This design was run with modified .lib files in place of the original ASAP7 PDK's. Gate delays, capacitances and power were changed (see the excerpt below), so these are not the results of the original ASAP7. The PDK's .lef, .gds and wire RC files are unchanged.

$ cat src/rtl/regfile_pkg.sv
`default_nettype none
// ============================================================================
// Module      : regfile_pkg
// Description : Shared constants and types for the register-file write
//               arbiter: data/index widths, register count, B lock limit
//               and the arbiter state encoding.
// Revision    : 1.0 - initial release
// ============================================================================
package regfile_pkg;

  // Width of one architectural register value.
  localparam int DATA_W   = 32;
  // Register index width; NUM_REGS must equal 2**ADDR_W.
  localparam int ADDR_W   = 4;
  localparam int NUM_REGS = 16;
  // Maximum number of back-to-back beats requester B may hold the port.
  localparam int LOCK_MAX = 8;

  // Arbiter state.
  //   RR     : round-robin between A (ALU) and B (load unit)
  //   LOCK_B : B owns the write port until it releases or hits LOCK_MAX
  typedef enum logic [0:0] {
    RR     = 1'b0,
    LOCK_B = 1'b1
  } arb_state_t;

endpackage : regfile_pkg
`default_nettype wire

$ cat src/rtl/rf_wr_scoreboard.sv
`default_nettype none
// ============================================================================
// Module      : rf_wr_scoreboard
// Description : Pending-write scoreboard. One bit per register; a bit is set
//               when a producer is allocated for that register and cleared
//               when the write for it is accepted. Register 0 is hard-wired
//               and never pending.
// Ports       : clk, rst              - clock, synchronous active-high reset
//               set_valid, set_reg    - allocate a producer for set_reg
//               clr_valid, clr_reg    - write to clr_reg accepted this cycle
//               pending               - one bit per register, 1 = awaiting
// Revision    : 1.0 - initial release
// ============================================================================
module rf_wr_scoreboard #(
  parameter int ADDR_W   = regfile_pkg::ADDR_W,
  parameter int NUM_REGS = regfile_pkg::NUM_REGS
) (
  input  logic                clk,
  input  logic                rst,
  input  logic                set_valid,
  input  logic [ADDR_W-1:0]   set_reg,
  input  logic                clr_valid,
  input  logic [ADDR_W-1:0]   clr_reg,
  output logic [NUM_REGS-1:0] pending
);

  logic [NUM_REGS-1:0] r_pending;
  logic [NUM_REGS-1:0] w_set_mask;
  logic [NUM_REGS-1:0] w_clr_mask;
  logic [NUM_REGS-1:0] w_pending_nxt;

  // Decode set/clear requests into one-hot masks. Requests aimed at
  // register 0 decode to nothing, so bit 0 can never change.
  always_comb begin
    w_set_mask = '0;
    w_clr_mask = '0;
    if (set_valid && (set_reg != '0)) begin
      w_set_mask[set_reg] = 1'b1;
    end
    if (clr_valid && (clr_reg != '0)) begin
      w_clr_mask[clr_reg] = 1'b1;
    end
  end

  // Clear is applied first and set OR'd in afterwards, so a same-cycle
  // allocate of the register being written leaves it pending: the new
  // producer is still outstanding.
  always_comb begin
    w_pending_nxt    = (r_pending & ~w_clr_mask) | w_set_mask;
    w_pending_nxt[0] = 1'b0;
  end

  always_ff @(posedge clk) begin
    if (rst) begin
      r_pending <= '0;
    end else begin
      r_pending <= w_pending_nxt;
    end
  end

  assign pending = r_pending;

endmodule : rf_wr_scoreboard
`default_nettype wire

$ cat src/rtl/regfile_write_arbiter.sv
`default_nettype none
// ============================================================================
// Module      : regfile_write_arbiter
// Description : Arbitrates two writeback requesters (A = ALU, B = load unit)
//               onto a single register-file write port. Round-robin between
//               A and B, with an optional burst lock that lets B keep the
//               port for up to LOCK_MAX consecutive beats. Accepted writes
//               appear on the write port one cycle later. A pending-write
//               scoreboard tracks registers with outstanding producers.
// Ports       : clk, rst                 - clock, synchronous active-high rst
//               a_valid/a_ready          - requester A handshake
//               a_reg/a_data             - requester A destination and value
//               b_valid/b_ready          - requester B handshake
//               b_reg/b_data             - requester B destination and value
//               b_lock                   - B wants to keep the grant
//               alloc_valid/alloc_reg    - mark a register as pending
//               wr_en/wr_reg/wr_data     - register-file write port
//                                          (reg_write/write_reg/write_data)
//               wr_src                   - 0 = write from A, 1 = from B
//               pending                  - scoreboard, one bit per register
// Revision    : 1.0 - initial release
// ============================================================================
module regfile_write_arbiter #(
  parameter int DATA_W   = regfile_pkg::DATA_W,
  parameter int ADDR_W   = regfile_pkg::ADDR_W,
  parameter int NUM_REGS = regfile_pkg::NUM_REGS,
  parameter int LOCK_MAX = regfile_pkg::LOCK_MAX
) (
  input  logic                clk,
  input  logic                rst,
  // Requester A (ALU writeback)
  input  logic                a_valid,
  output logic                a_ready,
  input  logic [ADDR_W-1:0]   a_reg,
  input  logic [DATA_W-1:0]   a_data,
  // Requester B (load unit)
  input  logic                b_valid,
  output logic                b_ready,
  input  logic [ADDR_W-1:0]   b_reg,
  input  logic [DATA_W-1:0]   b_data,
  input  logic                b_lock,
  // Producer allocation
  input  logic                alloc_valid,
  input  logic [ADDR_W-1:0]   alloc_reg,
  // Register-file write port
  output logic                wr_en,
  output logic [ADDR_W-1:0]   wr_reg,
  output logic [DATA_W-1:0]   wr_data,
  output logic                wr_src,
  // Scoreboard
  output logic [NUM_REGS-1:0] pending
);

  import regfile_pkg::*;

  // Lock counter must be able to hold LOCK_MAX itself.
  localparam int c_cnt_w = $clog2(LOCK_MAX + 1);
  localparam logic [c_cnt_w-1:0] c_cnt_one  = c_cnt_w'(1);
  // Counter value that, on one more B transfer, reaches LOCK_MAX.
  localparam logic [c_cnt_w-1:0] c_cnt_last = c_cnt_w'(LOCK_MAX - 1);
  // With LOCK_MAX of 1 (or less) a lock could never extend past the first
  // beat, so the lock state is never entered.
  localparam bit c_lock_enabled = (LOCK_MAX > 1);

  // Pointer encoding: 0 = A has priority on a tie, 1 = B has priority.
  localparam logic c_ptr_a = 1'b0;
  localparam logic c_ptr_b = 1'b1;

  // --------------------------------------------------------------------------
  // Arbiter state
  // --------------------------------------------------------------------------
  arb_state_t          r_state;
  arb_state_t          w_state_nxt;
  logic                r_ptr;
  logic                w_ptr_nxt;
  logic [c_cnt_w-1:0]  r_lock_cnt;
  logic [c_cnt_w-1:0]  w_lock_cnt_nxt;

  logic                w_a_xfer;
  logic                w_b_xfer;

  // Output register
  logic                r_wr_en;
  logic [ADDR_W-1:0]   r_wr_reg;
  logic [DATA_W-1:0]   r_wr_data;
  logic                r_wr_src;

  // Scoreboard clear request
  logic                w_clr_valid;
  logic [ADDR_W-1:0]   w_clr_reg;

  always_ff @(posedge clk) begin
    if (rst) begin
      r_state    <= RR;
      r_ptr      <= c_ptr_a;
      r_lock_cnt <= '0;
    end else begin
      r_state    <= w_state_nxt;
      r_ptr      <= w_ptr_nxt;
      r_lock_cnt <= w_lock_cnt_nxt;
    end
  end

  // Ready generation and next-state logic. Ready depends only on the
  // requesters' valids, the current state and the pointer, so at most one
  // of a_ready/b_ready can be high in any cycle.
  always_comb begin
    a_ready        = 1'b0;
    b_ready        = 1'b0;
    w_state_nxt    = r_state;
    w_ptr_nxt      = r_ptr;
    w_lock_cnt_nxt = r_lock_cnt;

    if (!rst) begin
      case (r_state)
        RR: begin
          a_ready = a_valid && (!b_valid || (r_ptr == c_ptr_a));
          b_ready = b_valid && (!a_valid || (r_ptr == c_ptr_b));
        end
        LOCK_B: begin
          b_ready = b_valid;
        end
        default: begin
          a_ready = 1'b0;
          b_ready = 1'b0;
        end
      endcase
    end

    w_a_xfer = a_valid && a_ready;
    w_b_xfer = b_valid && b_ready;

    case (r_state)
      RR: begin
        // The pointer always moves to the requester that did not win,
        // even when the winner was the only one asking.
        if (w_a_xfer) begin
          w_ptr_nxt = c_ptr_b;
        end else if (w_b_xfer) begin
          w_ptr_nxt = c_ptr_a;
          if (b_lock && c_lock_enabled) begin
            w_state_nxt    = LOCK_B;
            w_lock_cnt_nxt = c_cnt_one;
          end
        end
      end
      LOCK_B: begin
        // Exit on release, on an idle-and-unlocked cycle, or once this
        // transfer brings the beat count to LOCK_MAX. A always gets the
        // next tie after a lock ends.
        if (w_b_xfer) begin
          if (!b_lock || (r_lock_cnt == c_cnt_last)) begin
            w_state_nxt    = RR;
            w_ptr_nxt      = c_ptr_a;
            w_lock_cnt_nxt = '0;
          end else begin
            w_lock_cnt_nxt = r_lock_cnt + c_cnt_one;
          end
        end else if (!b_valid && !b_lock) begin
          w_state_nxt    = RR;
          w_ptr_nxt      = c_ptr_a;
          w_lock_cnt_nxt = '0;
        end
      end
      default: begin
        w_state_nxt    = RR;
        w_ptr_nxt      = c_ptr_a;
        w_lock_cnt_nxt = '0;
      end
    endcase
  end

  // --------------------------------------------------------------------------
  // Write port register. wr_en pulses for one cycle per accepted write;
  // the address/data/source fields only update on a real write so the
  // port is quiet otherwise. Writes to register 0 are accepted but dropped.
  // --------------------------------------------------------------------------
  always_ff @(posedge clk) begin
    if (rst) begin
      r_wr_en   <= 1'b0;
      r_wr_reg  <= '0;
      r_wr_data <= '0;
      r_wr_src  <= 1'b0;
    end else begin
      r_wr_en <= 1'b0;
      if (w_a_xfer && (a_reg != '0)) begin
        r_wr_en   <= 1'b1;
        r_wr_reg  <= a_reg;
        r_wr_data <= a_data;
        r_wr_src  <= 1'b0;
      end else if (w_b_xfer && (b_reg != '0)) begin
        r_wr_en   <= 1'b1;
        r_wr_reg  <= b_reg;
        r_wr_data <= b_data;
        r_wr_src  <= 1'b1;
      end
    end
  end

  assign wr_en   = r_wr_en;
  assign wr_reg  = r_wr_reg;
  assign wr_data = r_wr_data;
  assign wr_src  = r_wr_src;

  // --------------------------------------------------------------------------
  // Scoreboard. The clear uses the same transfer that loads the write
  // register, so the pending bit drops on the edge the write appears.
  // --------------------------------------------------------------------------
  assign w_clr_valid = w_a_xfer || w_b_xfer;
  assign w_clr_reg   = w_b_xfer ? b_reg : a_reg;

  rf_wr_scoreboard #(
    .ADDR_W   (ADDR_W),
    .NUM_REGS (NUM_REGS)
  ) u_scoreboard (
    .clk       (clk),
    .rst       (rst),
    .set_valid (alloc_valid),
    .set_reg   (alloc_reg),
    .clr_valid (w_clr_valid),
    .clr_reg   (w_clr_reg),
    .pending   (pending)
  );

endmodule : regfile_write_arbiter
`default_nettype wire

$ cat config.mk
export PLATFORM = asap7
export DESIGN_NAME = regfile_write_arbiter
export DESIGN_NICKNAME = d
export VERILOG_FILES = /design/src/rtl/regfile_pkg.sv /design/src/rtl/rf_wr_scoreboard.sv /design/src/rtl/regfile_write_arbiter.sv
export SDC_FILE = /design/constraint.sdc
export NUM_CORES = 1
export LEC_CHECK = 0
export BUFFER_PORTS_ARGS = -buffer_cell BUFx2_ASAP7_75t_R
export CELL_PAD_IN_SITES_DETAIL_PLACEMENT = 0
export CELL_PAD_IN_SITES_GLOBAL_PLACEMENT = 1
export CORE_ASPECT_RATIO = 0.7
export CORE_MARGIN = 1
export CORE_UTILIZATION = 38
export CORNER = WC
export CTS_BUF_LIST = BUFx16f_ASAP7_75t_R
export CTS_CLUSTER_SIZE = 14
export DETAILED_ROUTE_END_ITERATION = 10
export PLACE_DENSITY = 0.81
export SLEW_MARGIN = 20
export SYNTH_ARGS = -nofsm -noshare
export SYNTH_HDL_FRONTEND = slang
export SYNTH_HIERARCHICAL = 1
export SYNTH_MINIMUM_KEEP_SIZE = 0
export SYNTH_SLANG_ARGS = --single-unit
export TNS_END_PERCENT = 50
export WC_NLDM_LIB_FILES = /design/modified/asap7sc7p5t_AO_RVT_SS_nldm_211120.lib /design/modified/asap7sc7p5t_INVBUF_RVT_SS_nldm_220122.lib /design/modified/asap7sc7p5t_OA_RVT_SS_nldm_211120.lib /design/modified/asap7sc7p5t_SIMPLE_RVT_SS_nldm_211120.lib /design/modified/asap7sc7p5t_SEQ_RVT_SS_nldm_220123.lib
$ cat constraint.sdc
# times in ps, capacitances in fF
create_clock -name clk -period 570 [get_ports clk]
set_input_delay 142.5 -clock clk [delete_from_list [all_inputs] [get_ports clk]]
set_output_delay 142.5 -clock clk [all_outputs]
set_load 2 [all_outputs]
$ cat asap7_excerpts/config.mk
# Some lines of asap7/config.mk
# The design's config.mk overrides what is set with ?=.
export DONT_USE_CELLS          = *x1p*_ASAP7* *xp*_ASAP7*
export DONT_USE_CELLS          += SDF* ICG*
export IO_PLACER_H             ?= M4
export IO_PLACER_V             ?= M5
export PLACE_DENSITY ?= 0.60
export MIN_ROUTING_LAYER       ?= M2
export MIN_CLK_ROUTING_LAYER   ?= M4
export MAX_ROUTING_LAYER       ?= M7
$ cat asap7_excerpts/tech.lef
# Some lines of asap7/lef/asap7_tech_1x_201209.lef
LAYER M1
  TYPE ROUTING ;
  DIRECTION VERTICAL ;
  PITCH 0.036 ;
  WIDTH 0.018 ;
END M1
LAYER M2
  TYPE ROUTING ;
  DIRECTION HORIZONTAL ;
  WIDTH 0.018 ;
  PITCH 0.045 0.036 ;
END M2
LAYER M3
  TYPE ROUTING ;
  DIRECTION VERTICAL ;
  PITCH 0.036 ;
  WIDTH 0.018 ;
END M3
LAYER M4
  TYPE ROUTING ;
  DIRECTION HORIZONTAL ;
  PITCH 0.048 ;
  WIDTH 0.024 ;
END M4
LAYER M5
  TYPE ROUTING ;
  DIRECTION VERTICAL ;
  PITCH 0.048 ;
  WIDTH 0.024 ;
END M5
LAYER M6
  TYPE ROUTING ;
  DIRECTION HORIZONTAL ;
  PITCH 0.064 ;
  WIDTH 0.032 ;
END M6
LAYER M7
  TYPE ROUTING ;
  DIRECTION VERTICAL ;
  PITCH 0.064 ;
  WIDTH 0.032 ;
  TYPE ROUTING ;
  DIRECTION VERTICAL ;
END M7
# Some lines of asap7/lef/asap7sc7p5t_28_R_1x_220121a.lef
SITE asap7sc7p5t
  CLASS CORE ;
  SIZE 0.054 BY 0.270 ;
END asap7sc7p5t
$ cat asap7_excerpts/setRC.tcl
# Some lines of asap7/setRC.tcl
# Resistance in kohm and capacitance in fF, per um of wire. Final timing uses extracted values instead.
set_layer_rc -layer M2 -resistance 4.62311E-02 -capacitance 1.84542E-01
set_layer_rc -layer M3 -resistance 3.63251E-02 -capacitance 1.53955E-01
set_layer_rc -layer M4 -resistance 2.03083E-02 -capacitance 1.89434E-01
set_layer_rc -layer M5 -resistance 1.93005E-02 -capacitance 1.71593E-01
set_layer_rc -layer M6 -resistance 1.18619E-02 -capacitance 1.76146E-01
set_layer_rc -layer M7 -resistance 1.25311E-02 -capacitance 1.47030E-01
set_wire_rc -signal -resistance 3.23151E-02 -capacitance 1.73323E-01
set_wire_rc -clock -resistance 5.13971E-02 -capacitance 1.44549E-01
$ cat asap7_excerpts/modified/cells.lib
/* modified .lib: these are not the original PDK's values */
/* Excerpt of the modified library that the flow read. Cells: for some kinds of gate, the type with
   the most instances after synthesis of the first run. It also covers part of the worst setup path
   after layout of the first run. Delay tables are given for some arcs of that path, cut to the rows
   and columns near its slews and loads. Of an arc's conditions, only those that set its delay on
   the path are kept. The other tables are samples, cut to their first index points. Units and
   nominal conditions, the same in each file, are given once. Everything else is left out. */
/* /design/modified/asap7sc7p5t_AO_RVT_SS_nldm_211120.lib (modified) */
library (asap7sc7p5t_AO_RVT_SS_nldm_211120) {
  delay_model : table_lookup;
  capacitive_load_unit (1,ff);
  leakage_power_unit : "1pW";
  time_unit : "1ps";
  voltage_unit : "1V";
  nom_voltage : 0.63;
  lu_table_template (delay_template_7x7_x1) {
    variable_1 : input_net_transition;
    variable_2 : total_output_net_capacitance;
  }
  power_lut_template (power_template_7x7_x1) {
    variable_1 : input_transition_time;
    variable_2 : total_output_net_capacitance;
  }
  cell (AO32x1_ASAP7_75t_R) {
    area : 0.11664;
    leakage_power () {
      value : 1089.81;
    }
    pin (Y) {
      direction : output;
      function : "(A1 * A2 * A3) + (B1 * B2)";
      timing () {
        related_pin : "A1";
        timing_sense : positive_unate;
        timing_type : combinational;
        cell_rise (delay_template_7x7_x1) {
          index_1 ("5, 10, 20");
          index_2 ("0.72, 1.44");
          values ( \
            "23.0213, 27.2053", \
            "23.9897, 28.1845", \
            "26.1672, 30.3535" \
          );
        }
      }
      internal_power () {
        related_pin : "B2";
        when : "(!A1 * !A2 * !A3 * B1)";
        rise_power (power_template_7x7_x1) {
          index_1 ("5, 10, 20");
          index_2 ("0.72, 1.44, 2.88");
          values ( \
            "0.0913867, 0.0942065, 0.0969999", \
            "0.089829, 0.0927662, 0.0955826", \
            "0.0877114, 0.0903323, 0.0931631" \
          );
        }
      }
    }
    pin (A1) {
      direction : input;
      capacitance : 0.340894;
    }
    pin (A2) {
      direction : input;
      capacitance : 0.279483;
    }
    pin (A3) {
      direction : input;
      capacitance : 0.314742;
    }
    pin (B1) {
      direction : input;
      capacitance : 0.303236;
    }
    pin (B2) {
      direction : input;
      capacitance : 0.272359;
    }
  }
}
/* /design/modified/asap7sc7p5t_INVBUF_RVT_SS_nldm_220122.lib (modified) */
library (asap7sc7p5t_INVBUF_RVT_SS_nldm_211120) {
  lu_table_template (delay_template_7x7_x1) {
    variable_1 : input_net_transition;
    variable_2 : total_output_net_capacitance;
  }
  power_lut_template (power_template_7x7_x1) {
    variable_1 : input_transition_time;
    variable_2 : total_output_net_capacitance;
  }
  cell (BUFx2_ASAP7_75t_R) {
    area : 0.0729;
    leakage_power () {
      value : 1074.96;
    }
    pin (Y) {
      direction : output;
      function : "A";
      timing () {
        related_pin : "A";
        timing_sense : positive_unate;
        timing_type : combinational;
        cell_rise (delay_template_7x7_x1) {
          index_1 ("5, 10");
          index_2 ("1.44, 2.88, 5.76");
          values ( \
            "19.7698, 24.0609, 31.886", \
            "21.3064, 25.6167, 33.3613" \
          );
        }
        cell_fall (delay_template_7x7_x1) {
          index_1 ("20, 40");
          index_2 ("1.44, 2.88, 5.76");
          values ( \
            "26.6963, 30.4617, 36.8608", \
            "32.3913, 36.1629, 42.5366" \
          );
        }
      }
    }
    pin (A) {
      direction : input;
      capacitance : 0.369745;
    }
  }
  cell (BUFx6f_ASAP7_75t_R) {
    area : 0.1458;
    pin (Y) {
      direction : output;
      function : "A";
      timing () {
        related_pin : "A";
        timing_sense : positive_unate;
        timing_type : combinational;
        cell_rise (delay_template_7x7_x1) {
          index_1 ("10, 20");
          index_2 ("23.04, 46.08");
          values ( \
            "37.0032, 57.2212", \
            "39.8627, 60.106" \
          );
        }
        cell_fall (delay_template_7x7_x1) {
          index_1 ("10, 20, 40");
          index_2 ("2.88, 5.76, 11.52");
          values ( \
            "20.5133, 23.2009, 27.7237", \
            "23.3346, 26.0759, 30.6489", \
            "28.9079, 31.6679, 36.2169" \
          );
        }
      }
    }
    pin (A) {
      direction : input;
      capacitance : 0.817045;
    }
  }
  cell (INVx1_ASAP7_75t_R) {
    area : 0.04374;
    leakage_power () {
      value : 509.154;
    }
    pin (Y) {
      direction : output;
      function : "!A";
      timing () {
        related_pin : "A";
        timing_sense : negative_unate;
        timing_type : combinational;
        cell_fall (delay_template_7x7_x1) {
          index_1 ("80, 160, 320");
          index_2 ("0.72, 1.44, 2.88");
          values ( \
            "18.4107, 24.5137, 33.4611", \
            "24.9137, 33.341, 45.6702", \
            "33.3468, 45.2199, 62.5429" \
          );
        }
      }
      internal_power () {
        related_pin : "A";
        rise_power (power_template_7x7_x1) {
          index_1 ("5, 10");
          index_2 ("0.72, 1.44");
          values ( \
            "0.13423, 0.136302", \
            "0.130393, 0.133346" \
          );
        }
      }
    }
    pin (A) {
      direction : input;
      capacitance : 0.463013;
    }
  }
}
/* /design/modified/asap7sc7p5t_OA_RVT_SS_nldm_211120.lib (modified) */
library (asap7sc7p5t_OA_RVT_SS_nldm_211120) {
  lu_table_template (delay_template_7x7_x1) {
    variable_1 : input_net_transition;
    variable_2 : total_output_net_capacitance;
  }
  cell (OA211x2_ASAP7_75t_R) {
    area : 0.11664;
    leakage_power () {
      value : 1212.15;
    }
    pin (Y) {
      direction : output;
      function : "(A1 * B * C) + (A2 * B * C)";
      timing () {
        related_pin : "B";
        timing_sense : positive_unate;
        timing_type : combinational;
        when : "(A1 * A2 * C)";
        cell_fall (delay_template_7x7_x1) {
          index_1 ("10, 20");
          index_2 ("1.44, 2.88");
          values ( \
            "53.8252, 59.9883", \
            "56.9958, 63.1563" \
          );
        }
      }
    }
    pin (A1) {
      direction : input;
      capacitance : 0.425367;
    }
    pin (A2) {
      direction : input;
      capacitance : 0.452519;
    }
    pin (B) {
      direction : input;
      capacitance : 0.343045;
    }
    pin (C) {
      direction : input;
      capacitance : 0.352647;
    }
  }
}
/* /design/modified/asap7sc7p5t_SIMPLE_RVT_SS_nldm_211120.lib (modified) */
library (asap7sc7p5t_SIMPLE_RVT_SS_nldm_211120) {
  lu_table_template (delay_template_7x7_x1) {
    variable_1 : input_net_transition;
    variable_2 : total_output_net_capacitance;
  }
  cell (AND2x2_ASAP7_75t_R) {
    area : 0.08748;
    leakage_power () {
      value : 1580.92;
    }
    pin (Y) {
      direction : output;
      function : "(A * B)";
      timing () {
        related_pin : "A";
        timing_sense : positive_unate;
        timing_type : combinational;
        cell_rise (delay_template_7x7_x1) {
          index_1 ("5, 10, 20");
          index_2 ("1.44, 2.88, 5.76");
          values ( \
            "22.9486, 27.55, 35.6546", \
            "24.105, 28.7042, 36.8144", \
            "26.2295, 30.8143, 38.922" \
          );
        }
      }
    }
    pin (A) {
      direction : input;
      capacitance : 0.496721;
    }
    pin (B) {
      direction : input;
      capacitance : 0.544331;
    }
  }
  cell (NAND2x1_ASAP7_75t_R) {
    area : 0.08748;
    leakage_power () {
      value : 754.726;
    }
    pin (Y) {
      direction : output;
      function : "(!A) + (!B)";
      timing () {
        related_pin : "A";
        timing_sense : negative_unate;
        timing_type : combinational;
        cell_rise (delay_template_7x7_x1) {
          index_1 ("5, 10");
          index_2 ("0.72, 1.44");
          values ( \
            "11.1712, 14.7134", \
            "12.3983, 15.9709" \
          );
        }
      }
    }
    pin (A) {
      direction : input;
      capacitance : 0.832409;
    }
    pin (B) {
      direction : input;
      capacitance : 0.832;
    }
  }
  cell (NOR2x1_ASAP7_75t_R) {
    area : 0.08748;
    leakage_power () {
      value : 1000.87;
    }
    pin (Y) {
      direction : output;
      function : "(!A * !B)";
      timing () {
        related_pin : "A";
        timing_sense : negative_unate;
        timing_type : combinational;
        cell_rise (delay_template_7x7_x1) {
          index_1 ("5, 10");
          index_2 ("0.72, 1.44");
          values ( \
            "11.9924, 15.9915", \
            "13.396, 17.4248" \
          );
        }
      }
    }
    pin (A) {
      direction : input;
      capacitance : 0.752164;
    }
    pin (B) {
      direction : input;
      capacitance : 0.764523;
    }
  }
  cell (OR4x1_ASAP7_75t_R) {
    area : 0.10206;
    leakage_power () {
      value : 702.406;
    }
    pin (Y) {
      direction : output;
      function : "(A) + (B) + (C) + (D)";
      timing () {
        related_pin : "A";
        timing_sense : positive_unate;
        timing_type : combinational;
        cell_rise (delay_template_7x7_x1) {
          index_1 ("5, 10, 20");
          index_2 ("0.72, 1.44, 2.88");
          values ( \
            "25.5198, 31.9799, 44.356", \
            "28.0006, 34.4619, 46.9054", \
            "32.6814, 39.1561, 51.4557" \
          );
        }
      }
    }
    pin (A) {
      direction : input;
      capacitance : 0.542908;
    }
    pin (B) {
      direction : input;
      capacitance : 0.499682;
    }
    pin (C) {
      direction : input;
      capacitance : 0.495736;
    }
    pin (D) {
      direction : input;
      capacitance : 0.514447;
    }
  }
  cell (TIELOx1_ASAP7_75t_R) {
    area : 0.04374;
    leakage_power () {
      value : 1.75182;
    }
    pin (L) {
      direction : output;
      function : "0";
    }
  }
}
/* /design/modified/asap7sc7p5t_SEQ_RVT_SS_nldm_220123.lib (modified) */
library (asap7sc7p5t_SEQ_RVT_SS_nldm_220123) {
  lu_table_template (delay_template_7x7) {
    variable_1 : input_net_transition;
    variable_2 : total_output_net_capacitance;
  }
  power_lut_template (passive_power_template_7x1) {
    variable_1 : input_transition_time;
  }
  cell (DFFHQNx1_ASAP7_75t_R) {
    area : 0.2916;
    leakage_power () {
      value : 2738.97;
    }
    pin (QN) {
      direction : output;
      function : "IQN";
      timing () {
        related_pin : "CLK";
        timing_sense : non_unate;
        timing_type : rising_edge;
        cell_rise (delay_template_7x7) {
          index_1 ("5, 10, 20");
          index_2 ("0.72, 1.44");
          values ( \
            "87.4947, 97.1991", \
            "89.7896, 99.4874", \
            "94.4635, 104.155" \
          );
        }
      }
    }
    pin (CLK) {
      direction : input;
      capacitance : 0.352844;
      internal_power () {
        when : "(!D * !QN)";
        fall_power (passive_power_template_7x1) {
          index_1 ("5, 10");
          values ( \
            "0.397146, 0.395295" \
          );
        }
      }
    }
    pin (D) {
      direction : input;
      capacitance : 0.414534;
    }
    ff (IQN,IQNN) {
      clocked_on : "CLK";
      next_state : "!D";
    }
  }
}
The following results are with the modified .lib, not the original.
Word-level counts from Yosys, hierarchy flattened

Index checks and enable logic that the tools add are counted.

Register bits after elaboration: 60
Input bits: 82
Output and inout bits: 56
Logic and storage cells: 89

Add/subtract/negate cells: 1
Magnitude comparators: 4
Eq/ne operators: 7
Mux-type cells: 37
Bitwise logic cells: 5
Reductions and logical operators: 26

Operators with widths:

| operator                                                           | count |
|---|---|
| two-way mux 32 bit                                                 | 2 |
| two-way mux 4 bit                                                  | 9 |
| two-way mux 16 bit                                                 | 2 |
| two-way mux 1 bit                                                  | 18 |
| bitwise AND 16 bit                                                 | 1 |
| NOT 16 bit                                                         | 1 |
| bitwise OR 16 bit                                                  | 1 |
| nonzero test 4 bit                                                 | 4 |
| logical AND 1 bit                                                  | 11 |
| less-than comparator 4 x 5 -> 1 bit (second input constant)        | 2 |
| demux 1 bit (select 4 bit)                                         | 2 |
| greater-or-equal comparator 4 x 1 -> 1 bit (second input constant) | 2 |
| case mux 4 bit (2 select lines)                                    | 1 |
| != test 2 bit (second input constant)                              | 3 |
| case mux 1 bit (2 select lines)                                    | 3 |
| adder 4 x 1 -> 4 bit (second input constant)                       | 1 |
| == test 4 x 3 -> 1 bit (second input constant)                     | 1 |
| logical OR 1 bit                                                   | 4 |
| AND reduction 4 bit                                                | 1 |
| logical NOT 1 bit                                                  | 3 |
| != test 3 x 1 -> 1 bit (second input constant)                     | 1 |
| != test 3 x 2 -> 1 bit (second input constant)                     | 1 |
| != test 3 bit (second input constant)                              | 1 |
| AND reduction 3 bit                                                | 1 |
| other kinds (3)                                                    | 4 |

Depth between registers and ports, before layout

Gate-level depths: netlist of the first run.

Depth after elaboration: 15
Gate-level depth with buffers: 12
Mapped depth without buffers: 8

Hierarchy

Netlist of the first run, hierarchy kept.

Modules (own cells, without submodules):

| module                | times used | cells each | area each (um2) | seq. area each (um2) |
|---|---|---|---|---|
| regfile_write_arbiter | 1          | 317        | 37.456          | 12.830 |
| rf_wr_scoreboard      | 1          | 102        | 12.131          | 4.374 |

Least setup slack after synthesis of the first run

No wires, ideal clock.

Kind: input -> register
Start: in b_valid
End: reg u_scoreboard.r_pending[9] (netlist: u_scoreboard/pending[9])
Arrival time: 520.6 ps
Required time: 560.6 ps
Setup slack: 40.0 ps
Cell stages on the path: 12
Buffers on the path: 4
Path through: BUFx4f INVx1 OR3x2 INVx4 AND2x2 AO21x1 BUFx2 BUFx12f INVx5 OR5x1 AO33x2 BUFx6f

Word-level cells in the longest chain between the ends: 13
Elaborated cells between the ends (all ways): 23
Those cells by class: order compare: 2; mux: 8; bitwise: 3; reduce/logical: 10

RTL lines:

| element                                                                                                                 | line                         | text |
|---|---|---|
| start, declared                                                                                                         | regfile_write_arbiter.sv:37  | `input logic b_valid,` |
| logical AND 1 bit                                                                                                       | regfile_write_arbiter.sv:118 | `b_ready = b_valid && (!a_valid \|\| (r_ptr == c_ptr_b));` |
| case mux 1 bit (2 select lines) (*)                                                                                     | regfile_write_arbiter.sv:115 | `case (r_state)` |
| two-way mux 1 bit (*)                                                                                                   | regfile_write_arbiter.sv:114 | `if (!rst) begin` |
| net b_ready                                                                                                             | regfile_write_arbiter.sv:38  | `output logic b_ready,` |
| logical AND 1 bit (*)                                                                                                   | regfile_write_arbiter.sv:131 | `w_b_xfer = b_valid && b_ready;` |
| two-way mux 4 bit (*)                                                                                                   | regfile_write_arbiter.sv:210 | `assign w_clr_reg = w_b_xfer ? b_reg : a_reg;` |
| net w_clr_reg[3]                                                                                                        | regfile_write_arbiter.sv:90  | `logic [ADDR_W-1:0] w_clr_reg;` |
| less-than comparator 4 x 5 -> 1 bit (not written as such) or greater-or-equal comparator 4 x 1 -> 1 bit (tied branches) | rf_wr_scoreboard.sv:41       | `w_clr_mask[clr_reg] = 1'b1;` |
| logical AND 1 bit (not written as such)                                                                                 | rf_wr_scoreboard.sv:41       |  |
| two-way mux 1 bit (not written as such)                                                                                 | rf_wr_scoreboard.sv:41       |  |
| demux 1 bit (select 4 bit)                                                                                              | rf_wr_scoreboard.sv:41       |  |
| two-way mux 16 bit (*)                                                                                                  | rf_wr_scoreboard.sv:40       | `if (clr_valid && (clr_reg != '0)) begin` |
| NOT 16 bit (*)                                                                                                          | rf_wr_scoreboard.sv:49       | `w_pending_nxt = (r_pending & ~w_clr_mask) \| w_set_mask;` |
| bitwise AND 16 bit (*)                                                                                                  | rf_wr_scoreboard.sv:49       |  |
| bitwise OR 16 bit (*)                                                                                                   | rf_wr_scoreboard.sv:49       |  |
| end signal, assigned                                                                                                    | rf_wr_scoreboard.sv:57       | `r_pending <= w_pending_nxt;` |
| end, declared                                                                                                           | rf_wr_scoreboard.sv:27       | `logic [NUM_REGS-1:0] r_pending;` |

Mark *: on every way through the listed nets, which the timed path passes. The rest lies on a longest branch.
A chain may end at the register's enable or synchronous reset.

Worst setup path in the final report of the first run

Start: in rst
End: out a_ready

Word-level cells in the longest chain between the ends: 1

RTL lines:

| element           | line                         | text |
|---|---|---|
| start, declared   | regfile_write_arbiter.sv:30  | `input logic rst,` |
| two-way mux 1 bit | regfile_write_arbiter.sv:114 |  |
| end, declared     | regfile_write_arbiter.sv:33  | `output logic a_ready,` |

No other way between the ends.

Use of the excerpt's cells after synthesis of the first run

Instances and area:

| cell             | count | area (um2) |
|---|---|---|
| INVx1            | 131   | 5.730 |
| DFFHQNx1         | 59    | 17.204 |
| AO32x1           | 44    | 5.132 |
| BUFx2            | 37    | 2.697 |
| AND2x2           | 12    | 1.050 |
| OA211x2          | 7     | 0.816 |
| OR4x1            | 7     | 0.714 |
| BUFx6f           | 6     | 0.875 |
| NOR2x1           | 6     | 0.525 |
| NAND2x1          | 5     | 0.437 |
| TIELOx1          | 1     | 0.044 |
| other types (25) | 104   | 14.361 |
| all cells        | 419   | 49.587 |

Worst setup path after layout of the first run, arc by arc

Loads are pin plus wire capacitance. Wire resistance can move a delay away from a plain table lookup.

Kind: input -> output
Arrival at the input port: 142.5 ps

Arc by arc:

| cell    | pins | transitions | wire delay to the input (ps) | slew at the input (ps) | output load (fF) | cell delay (ps) | output arrival (ps) |
|---|---|---|---|---|---|---|---|
| BUFx2   | A->Y | rise->rise  | 0.1                          | 0.2                    | 1.40             | 18.2            | 160.7 |
| BUFx6f  | A->Y | rise->rise  | 0.1                          | 13.3                   | 31.86            | 36.5            | 197.3 |
| INVx1   | A->Y | rise->fall  | 14.5                         | 85.9                   | 0.86             | 20.1            | 231.9 |
| BUFx6f  | A->Y | fall->fall  | 0.1                          | 21.4                   | 8.41             | 28.3            | 260.2 |
| OA211x2 | B->Y | fall->fall  | 0.4                          | 18.2                   | 2.07             | 58.9            | 319.6 |
| BUFx2   | A->Y | fall->fall  | 0.5                          | 27.6                   | 2.34             | 31.1            | 351.2 |

Arrival time: 351.4 ps
Required time: 427.5 ps
Setup slack: 76.1 ps

The following results are with the modified .lib, not the original.
==> results of run 1 <==
-- through the flow --
stage	cell area (um^2)	utilization, %	hold slack, ps
finish	61.24	47.62	88.94
global placement	57.91	45.03	88.20
floorplan	49.59	-	85.19
detailed placement	57.91	45.03	88.34
global route	61.24	47.62	90.97
CTS	61.24	47.62	89.70
-- routing by layer --
metal,vias to the layer above,GRT usage (%),part of all wire [%]
M2,1951,16.30,38
M1,1594,-,-
M7,-,0,0
M4,98,3.346,10
M3,285,13.48,43
M6,0,0,0
M5,0,3.267,8.1
-- cell type report --
class	instances	share of cell area, %
Clock inverter	7	0.7143
Timing Repair Buffer	146	18.57
Clock buffer	9	4.714
Multi-Input combinational cell	170	34.74
Sequential cell	59	28.10
Tie cell	1	0.07143
Inverter	134	9.762
Tap cell	70	3.333
-- worst max-delay path by stage --
| stage | slack [ps] | endpoint |
|---|---|---|
| 2_1_floorplan | 40 | u_scoreboard/pending[9] |
| 3_3_place_gp | 45 | u_scoreboard/pending[9] |
| 3_5_place_dp | 38 | u_scoreboard/pending[9] |
| 4_1_cts | 79 | a_ready |
| 5_1_grt | 67 | a_ready |
| 6_report | 76 | a_ready |
-- placed cells by master (no fill, tap or decap), types with 4 or more instances in the layout --
| master | instances |
|---|---|
| INVx2 | 5 |
| OA31x2 | 5 |
| OA21x2 | 4 |
| AO33x2 | 5 |
| INVx1 | 132 |
| OR4x1 | 7 |
| AO21x1 | 7 |
| AND2x2 | 12 |
| BUFx2 | 136 |
| NAND2x1 | 5 |
| OA211x2 | 7 |
| OR3x1 | 5 |
| AND3x1 | 9 |
| BUFx6f | 10 |
| AO32x1 | 44 |
| NOR2x1 | 6 |
| AOI211x1 | 32 |
| BUFx16f | 9 |
| DFFHQNx1 | 59 |
| OR5x1 | 5 |
-- synth_stat cells, drive strengths merged --
cell type,instances,share of area [%]
BUF,55,10
AO33,5,1.5
AND3,10,1.8
OR4,7,1.4
OR5,5,1.2
NOR2,6,1.1
NAND2,5,0.88
AOI221,3,1.2
OAI21,1,0.24
AOI21,2,0.47
DFFHQN,59,35
AO21,7,1.2
OR3,6,1.1
OA211,7,1.6
AO32,44,10
OA21,4,0.82
AND4,1,0.21
AND2,12,2.1
AOI211,32,11
OA31,5,2.2
INV,134,12
OR2,3,0.53
AND5,1,0.24
OA221,1,0.47
NAND3,2,0.65
TIELO,1,0.088
AO221,1,0.29
-- logic make-up (layout without fill, tap and decap cells) --
| group | after synthesis | count (layout) | synth area share, % |
|---|---|---|---|
| compound gates | 112 | 112 | 31.73 |
| buf+inv | 189 | 296 | 22.32 |
| flops | 59 | 59 | 34.70 |
| other cells | 1 | 1 | 0.08821 |
| simple gates | 58 | 58 | 11.17 |
-- critical path, cell delays in order --
cell	delay, ps
BUFx2	18
BUFx6f	37
INVx1	20
BUFx6f	28
OA211x2	59
BUFx2	31
-- power by group --
part | internal (uW) | leakage (uW) | switching, uW
registers | 94.9 | 0.139 | 3.20
logic | 26.8 | 0.314 | 25.3
clock network | 89.5 | 0.0404 | 35.8
==> run_results.csv, run 1 <==
group,metric,value,unit
clock_tree,clk_path_buf_depth,2,
critical_path,cp.arrival,351,ps
pwr,power_density,4510,nW/um^2
sta,setup_viol,0,
global_routing,grt_pass1_wl,1.763,mm
cells_and_area,areaGrowthSynthToFinish,23.49,%
sta,slew_headroom,70.62,%
sta,setup_ws,76.07,ps
clock_tree,ctsResizeCount,0,
sta,hold_viol_final,0,
cells_and_area,final_nets,603,
place,hpwl,864.4,um
min_path,worstHoldStart,"wr_data[2]",
cells_and_area,largest_register_ffs,32,
synth,ys_ff_latch,59,
global_routing,grt_remaining_overflow,0,
floorplanning,die_y,11.56,um
critical_path,crit_fanout,39,
sta,period_share,86.65,%
global_routing,grt_pass1_vias,3958,
place,port_buffers,136,
route,dr.pass1.iters,4,
place,place_inst,580,
critical_path,timing.rr.end,"u_scoreboard/pending[9]",
clock_tree,numCtsBuffers,9,
place,place_ws,38.36,ps
sta,worstMarginPinSlew,94.03,ps
critical_path,rrSetupSlack,85,ps
floorplanning,rows,35,
pwr,ir_worst_vdd,1820,uV
cells_and_area,multi_input_area,21.27,um^2
critical_path,start_kind,"primary input",
floorplanning,die_w,15.65,um
synth,synth.cell_area,49.59,um^2
route,drt_iter0_drc,70,
status,status,"finished clean",
critical_path,crit_path_end_kind,"output port",
clock_tree,htree_levels,3,
clock_tree,cts_hold_buf,0,
route,wl_m2,418,um
critical_path,cp.required,428,ps
synth,yosys_warnings,33,
route,drt-total-wl,1.095,mm
synth,synth_cell_types,36,
floorplanning,coreArea,128.6,um^2
cells_and_area,fillerInstances,690,
synth,ys_seq_area_share,34.70,%
route,drcViolationCount,0,
floorplanning,start_util,38.56,%
sta,skew,2.278,ps
critical_path,crit_start,"rst",
synth,syn_nets,501,
sta,grt_setup_unrepaired,"no",
pwr,p_leak,0.4933,uW
route,vias_per_cell,6.591,
run,drv_cap,0,
clock_tree,insertion_delay,46,ps
cells_and_area,drive_above_1_share,38.59,%
synth,netlist_instances,419,
route,m4_length,113,um
clock_tree,root_buffer,"BUFx16f",
floorplanning,dieArea,180.9,um^2
clock_tree,clk_pin_slew,11,ps
clock_tree,clock_sinks,59,
critical_path,r2r_start,"r_state",
min_path,hold_class,"flop to flop",
synth,postSynthAreaPerCell,0.1183,um^2
min_path,hold_end,"wr_data[2]",
route,wl_m3,474,um
sta,max_freq,2025,MHz
sta,slew_violations,0,
cells_and_area,regArea,17.20,um^2
sta,setup_tns,0,ps
route,wl_per_cell,1.837,um
critical_path,r2r_cells,9,
global_routing,grt_max_degree,40,
pwr,power.total,276.1,uW
global_routing,track_usage,7.385,%
floorplanning,num_io_pins,138,
sta,period_needed,493.9,ps
critical_path,worstSetupPathType,"primary input to output port",
route,vias,3928,
clock_tree,cts_setup_buffers,0,
place,gp_congestion,0.5428,
cells_and_area,antenna_cells,0,
cells_and_area,instances_no_fill,596,
clock_tree,cts_tree,"built",
route,ant_nets,0,
min_path,hold_depth,1,
No activity file was read; power rests on OpenSTA's default activity.
==> run 2: changes to the inputs <==
--- a/config.mk
+++ b/config.mk
@@ -10,17 +10,15 @@
 export CELL_PAD_IN_SITES_GLOBAL_PLACEMENT = 1
 export CORE_ASPECT_RATIO = 0.7
 export CORE_MARGIN = 1
-export CORE_UTILIZATION = 38
+export CORE_UTILIZATION = 39
 export CORNER = WC
 export CTS_BUF_LIST = BUFx16f_ASAP7_75t_R
 export CTS_CLUSTER_SIZE = 14
 export DETAILED_ROUTE_END_ITERATION = 10
-export PLACE_DENSITY = 0.81
+export PLACE_DENSITY = 0.82
 export SLEW_MARGIN = 20
 export SYNTH_ARGS = -nofsm -noshare
 export SYNTH_HDL_FRONTEND = slang
-export SYNTH_HIERARCHICAL = 1
-export SYNTH_MINIMUM_KEEP_SIZE = 0
 export SYNTH_SLANG_ARGS = --single-unit
 export TNS_END_PERCENT = 50
 export WC_NLDM_LIB_FILES = /design/modified/asap7sc7p5t_AO_RVT_SS_nldm_211120.lib /design/modified/asap7sc7p5t_INVBUF_RVT_SS_nldm_220122.lib /design/modified/asap7sc7p5t_OA_RVT_SS_nldm_211120.lib /design/modified/asap7sc7p5t_SIMPLE_RVT_SS_nldm_211120.lib /design/modified/asap7sc7p5t_SEQ_RVT_SS_nldm_220123.lib
The following results are with the modified .lib, not the original.
==> run 2 against run 1 <==
Die area is 0.87% lower. Global-route usage is 0.25 points higher. Combinational power increased by 11%. Maximum frequency decreased by 8.8%. Clock skew increased by 0.57 ps. Core utilization is 0.14 points lower. Synthesized area is 1.6% higher. Worst hold slack worse by 3.5 ps. Clock-buffer cell count unchanged. Synthesized cell count down 6.7%. Critical path depth shrank 2. Highest routed layer unchanged.
==> run_results.csv, run 2 <==
group,metric,value,unit
status,status,"finished clean",
global_routing,grt_pass1_wl,1.755,mm
route,dr.pass1.iters,4,
critical_path,path_delay_family,"simple AND/OR/NAND/NOR gates",
run,drv_cap,0,
global_routing,grt_max_degree,37,
route,drt-total-wl,1.092,mm
route,vias,3739,
route,drt_iter0_drc,118,
synth,ys_ff_latch,59,
synth,synth_most_common_cell,"INVx1",
clock_tree,cts_setup_buffers,0,
synth,synth_top_area_share,34.15,%
critical_path,crit_path_cell_trace,"AND3x2 > OR3x2 > INVx5 > BUFx2",
cells_and_area,largest_register_ffs,32,
synth,postSynthAreaPerCell,0.1288,um^2
pwr,power_density,4763,nW/um^2
sta,skew,2.844,ps
min_path,hold_class,"flop to flop",
critical_path,cp.arrival,399,ps
pwr,ir_worst_vdd,1730,uV
synth,syn_nets,473,
place,hpwl,854.5,um
cells_and_area,drive_above_1_share,54.45,%
clock_tree,ctsResizeCount,0,
synth,yosys.area.top_type,"DFFHQNx1",
critical_path,slowest_stage,"DFFHQNx1",
cells_and_area,final_nets,560,
floorplanning,dieArea,179.3,um^2
cells_and_area,final_cell_mix,"BUFx2, INVx1, DFFHQNx1",
place,place_area,55.77,um^2
floorplanning,num_io_pins,138,
critical_path,crit_path_end_kind,"output port",
cells_and_area,final_common_cell,"BUFx2",
synth,yosys_warnings,1,
floorplanning,coreArea,124.4,um^2
synth,synth_cell_types,37,
synth,netlist_instances,391,
sta,period_needed,541.5,ps
critical_path,max_stage_delay,145,ps
global_routing,track_usage,7.634,%
sta,max_freq,1847,MHz
place,port_buffers,136,
critical_path,path_buf_inv,2,
synth,ys_seq_area_share,34.15,%
sta,period_share,95.01,%
route,vias_per_cell,6.786,
clock_tree,clk_pin_slew,11,ps
clock_tree,cts_tree,"built",
clock_tree,htree_levels,3,
critical_path,crit_fanout,10,
sta,worstMarginPinSlew,137.1,ps
route,ant_nets,0,
critical_path,cp.required,428,ps
clock_tree,clock_sinks,59,
cells_and_area,areaGrowthSynthToFinish,17.28,%
sta,hold_viol_final,0,
synth,ys_async_sr_fraction,0,%
clock_tree,cts_hold_buf,0,
synth,synth_flop_cell,"DFFHQNx1",
clock_tree,numCtsBuffers,9,
synth,ys_top_cells_by_count,"INVx1, DFFHQNx1, OA211x2",
sta,slew_violations,0,
place,gp_congestion,0.5484,
clock_tree,clk_path_buf_depth,2,
synth,synth.top_cells.by_area,"DFFHQNx1, BUFx6f, OA22x2",
floorplanning,die_y,11.51,um
critical_path,worstSetupPathType,"flop to output port",
floorplanning,start_util,40.49,%
global_routing,grt_pass1_vias,3752,
critical_path,start_kind,"flop",
floorplanning,die_w,15.58,um
cells_and_area,antenna_cells,0,
sta,setup_tns,0,ps
cells_and_area,final_area,59.08,um^2
route,wl_per_cell,1.982,um
synth,synth.cell_area,50.37,um^2
sta,setup_viol,0,
clock_tree,root_buffer,"BUFx16f",
global_routing,grt_remaining_overflow,0,
sta,slew_headroom,57.17,%
clock_tree,insertion_delay,47,ps
floorplanning,rows,34,
sta,grt_setup_unrepaired,"no",
route,drcViolationCount,0,
pwr,p_leak,0.4897,uW
[run 2: cell count changes after synthesis, sizes merged, moves of 10 or more]
cell    before  now
OA22         0   31
BUF         55   65
AOI211      32    3
AO32        44    4
INV        134   72
OA211        7   38
[run 2: kinds of logic after synthesis]
kind of cell	Yosys count	synth area share, %
buf+inv	137	20.72
compound gates	121	30.97
simple gates	73	14.07
flops	59	34.15
other cells	1	0.08683
[run 2: stage by stage]
step                total power, uW  hold WS (ps)  instances  worst slack, ps  utilization (%)
global route                  290.4         88.22        551            16.92            47.48
global placement              156.8         84.75        535            63.50            44.82
CTS                           283.6         86.92        551            28.92            47.48
floorplan                     151.0         81.74        391            108.4                -
detailed placement            157.1         86.17        535            59.98            44.82
finish                        281.4         85.47        551            28.46            47.48
[run 2: worst paths after layout]
check / startpoint / to / slack (ps) / cells after the start
min: r_lock_cnt[2] / r_lock_cnt[2] / 85 / 1
max: r_state / b_ready / 28 / 4
min reg2reg: r_lock_cnt[2] / r_lock_cnt[2] / 85 / 1
max reg2reg: r_state / wr_data[28] / 84 / 6
[run 2: cell type report]
cell class                 count  area [um^2]
clock inverter                 7       0.4228
inverter                      72        3.208
tap                           68        1.983
fill                         647        65.35
tie                            1      0.04374
timing repair buffer         141        10.64
multi-input combinational    194        22.69
sequential                    59        17.20
clock buffer                   9        2.887
[run 2: power breakdown]
group,total [uW],leakage (uW),internal (uW),switching (uW)
Clock,126,0.0401,89.2,36.8
Combinational,58.1,0.310,31.7,26.1
Sequential,97.3,0.139,95.1,2.08
[run 2: metal layers]
metal  share of wire (%)  wire [um]  track usage (%)
M6                     0          0                0
M2                    40        438            17.03
M7                     0          0                0
M4                    11        120            3.670
M5                   6.4         70            3.466
M3                    42        462            13.60
==> run 3: changes to the inputs <==
--- a/config.mk
+++ b/config.mk
@@ -10,12 +10,12 @@
 export CELL_PAD_IN_SITES_GLOBAL_PLACEMENT = 1
 export CORE_ASPECT_RATIO = 0.7
 export CORE_MARGIN = 1
-export CORE_UTILIZATION = 39
+export CORE_UTILIZATION = 35
 export CORNER = WC
 export CTS_BUF_LIST = BUFx16f_ASAP7_75t_R
 export CTS_CLUSTER_SIZE = 14
 export DETAILED_ROUTE_END_ITERATION = 10
-export PLACE_DENSITY = 0.82
+export PLACE_DENSITY = 0.78
 export SLEW_MARGIN = 20
 export SYNTH_ARGS = -nofsm -noshare
 export SYNTH_HDL_FRONTEND = slang
==> constraint.sdc (replaced) <==
# times in ps, capacitances in fF
create_clock -name clk -period 495 [get_ports clk]
set_input_delay 123.75 -clock clk [delete_from_list [all_inputs] [get_ports clk]]
set_output_delay 123.75 -clock clk [all_outputs]
set_load 2 [all_outputs]
The following results are with the modified .lib, not the original.
==> run 3 against run 2 <==
Register-to-register slack got worse by 31 ps. Cell area rose by 1.2%. First-iteration DRC count up 6.8%. Non-clock buffer count is 4 higher. Worst hold slack worse by 0.49 ps. Critical path depth is the same. Clock skew shrank 0.63 ps. Critical endpoint unchanged. Highest routed layer unchanged.
==> run_results.csv, run 3 (synthesis results as in run 2) <==
group,metric,value,unit
cells_and_area,drive_above_1_share,54.62,%
route,wl_per_cell,2.057,um
place,port_buffers,136,
sta,grt_setup_unrepaired,"no",
pwr,power_frac_seq,34.3,%
sta,worstMarginPinSlew,121.5,ps
route,wl_m3,475,um
floorplanning,die_w,16.34,um
min_path,hold_class,"flop to flop",
critical_path,path_buf_inv,2,
pwr,internal-power,250.2,uW
route,wl_m2,462,um
clock_tree,cts_setup_buffers,0,
cells_and_area,final_nets,564,
clock_tree,clock_sinks,59,
floorplanning,dieArea,196.7,um^2
pwr,p_clk_share,44.8,%
pwr,power_density,5461,nW/um^2
critical_path,cp.arrival,357,ps
route,drt_iter0_drc,126,
global_routing,grt_max_degree,37,
floorplanning,num_io_pins,138,
route,vias_per_cell,6.844,
clock_tree,root_buffer,"BUFx16f",
critical_path,worstSetupPathType,"flop to output port",
pwr,swShare,23.21,%
cells_and_area,final_common_cell,"BUFx2",
place,place_ws,39.79,ps
floorplanning,die_y,12.04,um
pwr,p_leak,0.4987,uW
global_routing,track_usage,7.239,%
clock_tree,insertion_delay,47,ps
pwr,power_frac_comb,20.9,%
clock_tree,ctsResizeCount,0,
clock_tree,htree_levels,3,
global_routing,grt_pass1_vias,3676,
sta,setup_tns,0,ps
route,ant_nets,0,
global_routing,grt_remaining_overflow,0,
place,hpwl,883.8,um
cells_and_area,antenna_cells,0,
place,gp_congestion,0.5591,
sta,slew_headroom,62.03,%
cells_and_area,largest_register_ffs,32,
critical_path,path_delay_family,"simple AND/OR/NAND/NOR gates",
status,status,"finished clean",
sta,hold_viol_final,0,
route,dr.pass1.iters,4,
clock_tree,clk_pin_slew,10,ps
cells_and_area,final_area,59.79,um^2
clock_tree,numCtsBuffers,9,
sta,worst_hold_slack,84.98,ps
critical_path,crit_path_end_kind,"output port",
sta,setup_viol,0,
pwr,p_switching,75.78,uW
pwr,ir_worst_vdd,1688,uV
route,drcViolationCount,0,
critical_path,max_stage_delay,128,ps
place,place_area,56.47,um^2
sta,max_freq,2080,MHz
sta,slew_violations,0,
sta,skew,2.215,ps
cells_and_area,final_cell_mix,"BUFx2, INVx1, DFFHQNx1",
global_routing,grt_pass1_wl,1.793,mm
cells_and_area,fillerInstances,715,
cells_and_area,areaGrowthSynthToFinish,18.70,%
clock_tree,cts_hold_buf,0,
floorplanning,coreArea,139.1,um^2
critical_path,crit_fanout,10,
floorplanning,start_util,36.22,%
route,m4_length,115,um
clock_tree,clk_path_buf_depth,2,
run,drv_cap,0,
sta,period_needed,480.8,ps
critical_path,crit_path_cell_trace,"AND3x2 > OR3x2 > INVx5 > BUFx2",
route,drt-total-wl,1.150,mm
critical_path,cp.required,371,ps
sta,setup_ws,14.20,ps
clock_tree,cts_tree,"built",
floorplanning,rows,36,
sta,period_share,97.13,%
critical_path,slowest_stage,"DFFHQNx1",
critical_path,start_kind,"flop",
pwr,power.total,326.5,uW
route,vias,3826,
==> run 3: cell types whose count changed in the layout (fill, tap and decap cells not counted) <==
cell | before | now
BUFx6f | 5 | 9
INVx3 | 0 | 4
INVx1 | 72 | 73
INVx4 | 1 | 0
INVx2 | 5 | 1
==> run 3: metrics by stage <==
| stage | std cells | util [%] |
|---|---|---|
| after detailed placement | 543 | 40.60 |
| after floorplan | 391 | - |
| after CTS | 559 | 42.99 |
| final | 559 | 42.99 |
| after global placement | 543 | 40.60 |
| after global routing | 559 | 42.99 |
==> run 3: path summary, 6_finish.rpt <==
path	from	endpoint	slack [ps]	cells after the start
setup reg to reg	r_state	wr_data[29]	53	6
hold / removal	r_lock_cnt[2]	r_lock_cnt[2]	85	1
setup / recovery	r_state	b_ready	14	4
hold reg to reg	r_lock_cnt[2]	r_lock_cnt[2]	85	1
==> run 3: area by class of cell <==
type                            instances  area [um^2]  area share [%]
Clock buffer                            9        2.887           4.828
Clock inverter                          7       0.4374          0.7315
Inverter                               72        3.208           5.365
Multi-Input combinational cell        194        22.69           37.94
Sequential cell                        59        17.20           28.77
Tap cell                               72        2.100           3.511
Tie cell                                1      0.04374         0.07315
Timing Repair Buffer                  145        11.23           18.78
==> run 3: power groups by stage <==
stage | Clock (uW) | Combinational (uW) | Sequential [uW]
CTS | 149 | 68.6 | 112
global route | 153 | 71.6 | 112
global placement | 0 | 68.0 | 114
finish | 146 | 68.2 | 112
floorplan | 0 | 60.6 | 113
detailed placement | 0 | 68.3 | 114
==> run 3: layer usage <==
layer	vias to the layer above	share of wire [%]	GRT usage (%)
M7	-	0	0
M6	0	0	0
M5	0	8.4	4.448
M4	99	10	3.541
M3	244	41	11.92
M2	1978	40	16.17
M1	1505	-	-
